File: src/rtl/row_accumulator_pkg.sv
// Shared types and constants for the attention-row accumulator.
package row_accumulator_pkg;

  localparam int VEC_LEN_DEF = 8;
  localparam int ELEM_W_DEF  = 16;
  localparam int ACC_W_DEF   = 24;
  localparam int COUNT_W_DEF = 8;

  // Element and packed-vector types at the default widths
  typedef logic signed [ELEM_W_DEF-1:0] elem_t;
  typedef logic signed [ACC_W_DEF-1:0]  acc_elem_t;
  typedef logic [VEC_LEN_DEF*ELEM_W_DEF-1:0] elem_vec_t;
  typedef logic [VEC_LEN_DEF*ACC_W_DEF-1:0]  acc_vec_t;

  // Signed clipping limits of one accumulator element
  localparam acc_elem_t ACC_MAX = {1'b0, {(ACC_W_DEF-1){1'b1}}};
  localparam acc_elem_t ACC_MIN = {1'b1, {(ACC_W_DEF-1){1'b0}}};

  // ACCUM: collecting terms of a row; HOLD: presenting the finished sum
  typedef enum logic {
    ACCUM = 1'b0,
    HOLD  = 1'b1
  } state_e;

endpackage

File: src/rtl/row_accumulator_sat_add_vec.sv
// Element-wise signed adder: acc + sext(vec) with per-element clipping to the
// accumulator range, plus a flag raised when any element clipped.
module sat_add_vec #(
  parameter int VEC_LEN = 8,
  parameter int ELEM_W  = 16,
  parameter int ACC_W   = 24
) (
  input  logic [VEC_LEN*ACC_W-1:0]  acc_i,
  input  logic [VEC_LEN*ELEM_W-1:0] vec_i,
  output logic [VEC_LEN*ACC_W-1:0]  sum_o,
  output logic                      sat_o
);

  localparam logic [ACC_W-1:0] SAT_MAX = {1'b0, {(ACC_W-1){1'b1}}};
  localparam logic [ACC_W-1:0] SAT_MIN = {1'b1, {(ACC_W-1){1'b0}}};

  logic [VEC_LEN-1:0] clip;

  for (genvar g = 0; g < VEC_LEN; g++) begin : g_elem
    logic [ACC_W-1:0]  a;
    logic [ELEM_W-1:0] e;
    logic [ACC_W:0]    wide;
    logic              ovf;

    assign a = acc_i[g*ACC_W +: ACC_W];
    assign e = vec_i[g*ELEM_W +: ELEM_W];
    // One guard bit holds the exact sum since ELEM_W <= ACC_W
    assign wide = {a[ACC_W-1], a} + {{(ACC_W+1-ELEM_W){e[ELEM_W-1]}}, e};
    // Guard bit disagreeing with the top bit means the sum left the range;
    // the guard bit then carries the true sign of the result
    assign ovf = wide[ACC_W] ^ wide[ACC_W-1];
    assign sum_o[g*ACC_W +: ACC_W] = ovf ? (wide[ACC_W] ? SAT_MIN : SAT_MAX)
                                         : wide[ACC_W-1:0];
    assign clip[g] = ovf;
  end

  assign sat_o = |clip;

endmodule

File: src/rtl/row_accumulator.sv
// Sums the vectors of one attention row into saturating accumulators and
// hands the finished sum downstream.
// Handshake: a transfer happens at a clock edge where valid and ready are
// both high; a valid source holds its data stable until that edge, and
// ready never depends combinationally on valid.
module row_accumulator
  import row_accumulator_pkg::*;
#(
  parameter int VEC_LEN = VEC_LEN_DEF,
  parameter int ELEM_W  = ELEM_W_DEF,
  parameter int ACC_W   = ACC_W_DEF,
  parameter int COUNT_W = COUNT_W_DEF
) (
  input  logic                      clk,
  input  logic                      rst,
  input  logic                      vld_in,
  output logic                      rdy_out,
  input  logic [VEC_LEN*ELEM_W-1:0] vec_in,
  input  logic                      last_in,
  output logic                      vld_out,
  input  logic                      rdy_in,
  output logic [VEC_LEN*ACC_W-1:0]  vec_out,
  output logic [COUNT_W-1:0]        count_out,
  output logic                      sat_out,
  output state_e                    state_o
);

  state_e                   state_q;
  logic [VEC_LEN*ACC_W-1:0] acc_q;
  logic [VEC_LEN*ACC_W-1:0] acc_d;
  logic [COUNT_W-1:0]       count_q;
  logic                     sat_q;
  logic                     sat_d;
  logic                     rdy_q;
  logic                     vld_q;
  logic                     accept;

  sat_add_vec #(
    .VEC_LEN (VEC_LEN),
    .ELEM_W  (ELEM_W),
    .ACC_W   (ACC_W)
  ) u_sat_add_vec (
    .acc_i (acc_q),
    .vec_i (vec_in),
    .sum_o (acc_d),
    .sat_o (sat_d)
  );

  // rdy_q is only ever high in ACCUM, so this is the accumulate condition
  assign accept = vld_in && rdy_q;

  // Row FSM with accumulator, saturating term counter, sticky clip flag and
  // registered handshake outputs
  always_ff @(posedge clk) begin
    if (rst) begin
      state_q <= ACCUM;
      acc_q   <= '0;
      count_q <= '0;
      sat_q   <= 1'b0;
      rdy_q   <= 1'b1;
      vld_q   <= 1'b0;
    end else begin
      case (state_q)
        ACCUM: begin
          if (accept) begin
            acc_q   <= acc_d;
            count_q <= (&count_q) ? count_q : count_q + 1'b1;
            sat_q   <= sat_q | sat_d;
            if (last_in) begin
              state_q <= HOLD;
              rdy_q   <= 1'b0;
              vld_q   <= 1'b1;
            end
          end
        end
        HOLD: begin
          if (rdy_in) begin
            state_q <= ACCUM;
            acc_q   <= '0;
            count_q <= '0;
            sat_q   <= 1'b0;
            rdy_q   <= 1'b1;
            vld_q   <= 1'b0;
          end
        end
        default: begin
          state_q <= ACCUM;
          rdy_q   <= 1'b1;
          vld_q   <= 1'b0;
        end
      endcase
    end
  end

  assign rdy_out   = rdy_q;
  assign vld_out   = vld_q;
  assign vec_out   = acc_q;
  assign count_out = count_q;
  assign sat_out   = sat_q;
  assign state_o   = state_q;

endmodule

File: config.mk
export PLATFORM = asap7
export DESIGN_NAME = row_accumulator
export DESIGN_NICKNAME = d
export VERILOG_FILES = /design/src/rtl/row_accumulator_pkg.sv /design/src/rtl/row_accumulator_sat_add_vec.sv /design/src/rtl/row_accumulator.sv
export SDC_FILE = /design/constraint.sdc
export NUM_CORES = 1
export LEC_CHECK = 0
export ABC_AREA = 1
export BUFFER_PORTS_ARGS = -buffer_cell BUFx2_ASAP7_75t_R
export CAP_MARGIN = 20
export CORE_UTILIZATION = 31
export CORNER = TC
export CTS_BUF_LIST = BUFx8_ASAP7_75t_R BUFx16f_ASAP7_75t_R
export DETAILED_ROUTE_END_ITERATION = 6
export PLACE_DENSITY = 0.49
export SLEW_MARGIN = 20
export SYNTH_ARGS = -nofsm -noshare
export SYNTH_HDL_FRONTEND = slang
export SYNTH_SLANG_ARGS = --single-unit
File: constraint.sdc
# times in ps, capacitances in fF
create_clock -name clk -period 850 [get_ports clk]
set_input_delay 85 -clock clk [delete_from_list [all_inputs] [get_ports clk]]
set_output_delay 85 -clock clk [all_outputs]
set_load 10 [all_outputs]
==> qor.yml <==
status:
  outcome: "complete, no violations"
setup_path:
  r2r_cells: 19
  r2r_start: "vec_out[76]$_SDFFE_PP0P_"
  end_kind: "flip-flop"
  r2r-end: "vec_out[76]$_SDFFE_PP0P_"
  cp.required_ps: 927
  startpoint_type: "flip-flop"
  arrival_ps: 698
  crit_type: "flip-flop to flip-flop"
  reg2reg_setup_slack_ps: 229
  worstPathMaxFanout: 6
placed_design:
  postPlaceCellArea_um2: 335
  port_buffers: 336
  dpl.hpwl_mm: 6.41
  gp_congestion: 0.568
  pre_cts_slack_ps: 186
synth:
  synth.top_cells.by_area: "DFFHQNx1, AOI21x1, OA21x2"
  ys.flop_type: "DFFHQNx1"
  synth-seq-cells: 204
  synth_fp_nets: 2984
  ys_top_cells_by_count: "INVx1, AOI21x1, AND2x2, OA21x2, AO21x1"
  ys_warn_count: 1
  yosysTopAreaCell: "DFFHQNx1"
  syn_inst: 2835
  synth_area_um2: 307
  avgSynthCellArea_um2: 0.108
  synth-async-reset-ratio: 0
  synth_top_area_frac: 0.194
  ys_types: 41
  yosysMostFrequentCell: "INVx1"
  synth_seq_area_share: 0.194
timing:
  maxSlewHeadroom: 0.326
  maxSlewViolCount: 0
  clock.fmax_ghz: 1.61
  finalCritPeriodShare: 0.730
  hold_violations: 0
  setup_viol: 0
  worst_slew_pin_slew_ps: 216
  setup_tns_ps: 0
  setup_slack_ps: 229
  finalClockSkew_ps: 8.51
  period_needed_ps: 621
  rsz0062_at_grt: "false"
die:
  die_w_um: 33.5
  rows: 116
  dieHeight_um: 33.5
  design.die.area_mm2: 0.00112
  start_util: 0.312
  pin_count: 337
  core_area_um2: 984
final_layout:
  finish.utilization: 0.348
  fin_area_um2: 342
  area_growth_pct: 11.4
  n_antenna_cell: 0
  layout-drive-gt1-share: 0.381
  nets: 3267
min_path:
  holdCritPathClass: "input pin to flip-flop"
  hold_start: "rdy_in"
  whs_endpoint: "state_o$_SDFF_PP0_"
  hold_path_depth: 3
clock_tree:
  h-tree-depth: 1
  cts_root_buf: "BUFx8"
  cts_resized: 0
  cts_buffers: 17
  clkSlewWorstSetupHoldPaths_ps: 16
  cts_tree: "built"
  postCtsSetupRepairBufs: 0
  clock_sinks: 204
  postCtsHoldBufs: 0
  insertion_delay_ps: 88
  clock_path_buffers: 3
routing:
  drc: 0
  drtAntennaViolNets: 0
  drt_first_pass_iters: 4
  vias: 23543
  wirelength_mm: 8.21
  wl_per_cell_um: 2.40
  vias_per_cell: 6.89
  first_iter_violations: 261
grt:
  first_global_vias: 21990
  grt_overflow: 0
  grt_max_degree: 91
  grt_pass1_wl_mm: 12.3
  grtUsageTotal: 0.0862
power:
  finalPower_uw: 2270
  power.leakage_uw: 0.306
  vdd_drop_max_uv: 1870
  power_density_mw_per_mm2: 6620
job:
  maxCapViolCount: 0
==> worst max path at each step <==
stage	startpoint	endpoint	slack [ps]	cells past startpoint
after floorplan	vec_in[116]	vec_out[171]$_SDFFE_PP0P_	270	19
after global placement	vec_in[52]	vec_out[76]$_SDFFE_PP0P_	193	21
after detailed placement	vec_in[52]	vec_out[76]$_SDFFE_PP0P_	186	21
after CTS	vec_out[76]$_SDFFE_PP0P_	vec_out[93]$_SDFFE_PP0P_	223	19
after global routing	vec_out[76]$_SDFFE_PP0P_	vec_out[76]$_SDFFE_PP0P_	194	19
final	vec_out[76]$_SDFFE_PP0P_	vec_out[76]$_SDFFE_PP0P_	229	19
==> per-stage QoR <==
step / hold slack, ps / cells
after floorplan: 60.9 / 2835
after global placement: 62.9 / 3388
after detailed placement: 62.3 / 3388
after CTS: 19.0 / 3417
after global routing: 21.4 / 3419
final: 28.4 / 3419
==> routing by layer <==
| layer | up-vias | routed length, um | GRT usage |
|---|---|---|---|
| M4 | 233 | 619 | 0.0266 |
| M6 | 0 | 0 | 0 |
| M3 | 829 | 3690 | 0.165 |
| M7 | - | 0 | 0 |
| M2 | 12899 | 3580 | 0.209 |
| M5 | 2 | 317 | 0.0191 |
| M1 | 9580 | - | - |
==> flip-flops by register name (all words and copies together), names as in the netlist <==
name and cells:
vec_out 192, sat_out 1, state_o 1, count_out 8, rdy_out 1, vld_out 1
==> logic make-up (layout without fill, tap and decap cells) <==
logic type	after synthesis	count (layout)	synth area share
AO/OA/AOI/OAI	979	979	0.341
AND/OR/NAND/NOR	802	802	0.238
buffers and inverters	604	897	0.0976
XOR/XNOR	217	217	0.114
flip-flops	204	204	0.194
adder cells (fa/ha/maj)	29	29	0.0162
==> critical path: stages, from the launching register on <==
cell	delay, ps
DFFHQNx1	72
NOR2x1	36
NOR2x2	25
AND2x2	26
AOI21x1	15
INVx2	17
AND2x4	21
OAI21x1	14
AOI21x1	25
NOR2x1	14
OA211x2	35
FAx1	69
AND2x2	35
INVx1	17
NAND2x1	22
NOR2x1	37
INVx1	56
AOI21x1	24
OA21x2	25
OA21x2	20
==> where the power goes <==
part           leakage (uW)  internal, uW  total (uW)  switching, uW
logic                 0.250           593        1500            907
registers            0.0458           408         489           81.0
clock network       0.00995           154         276            122
==> placed cells by master, fill, tap and decap left out, drive strengths merged <==
cell type	instances
INV	533
BUF	364
AOI21	308
AND2	252
OA21	246
AO21	242
NAND2	229
DFFHQN	204
NOR2	188
OAI21	146
XNOR2	130
XOR2	87
OR3	43
AND3	43
OR2	25
FA	16
MAJ	13
NAND3	11
OAI22	8
AO22	7
OA211	6
NOR3	6
AOI22	5
AOI221	4
OR4	3
AOI211	3
AO32	3
OR5	2
AO221	1
==> layout make-up <==
class,count,area [um^2]
tap,291,8.49
fill,5177,642
inverter,526,24.0
timing repair buffer,342,25.9
multi-input combinational,2027,218
clock buffer,22,6.18
sequential,204,59.5
clock inverter,7,0.394
Note: power is estimated with default switching activity, not from simulation.
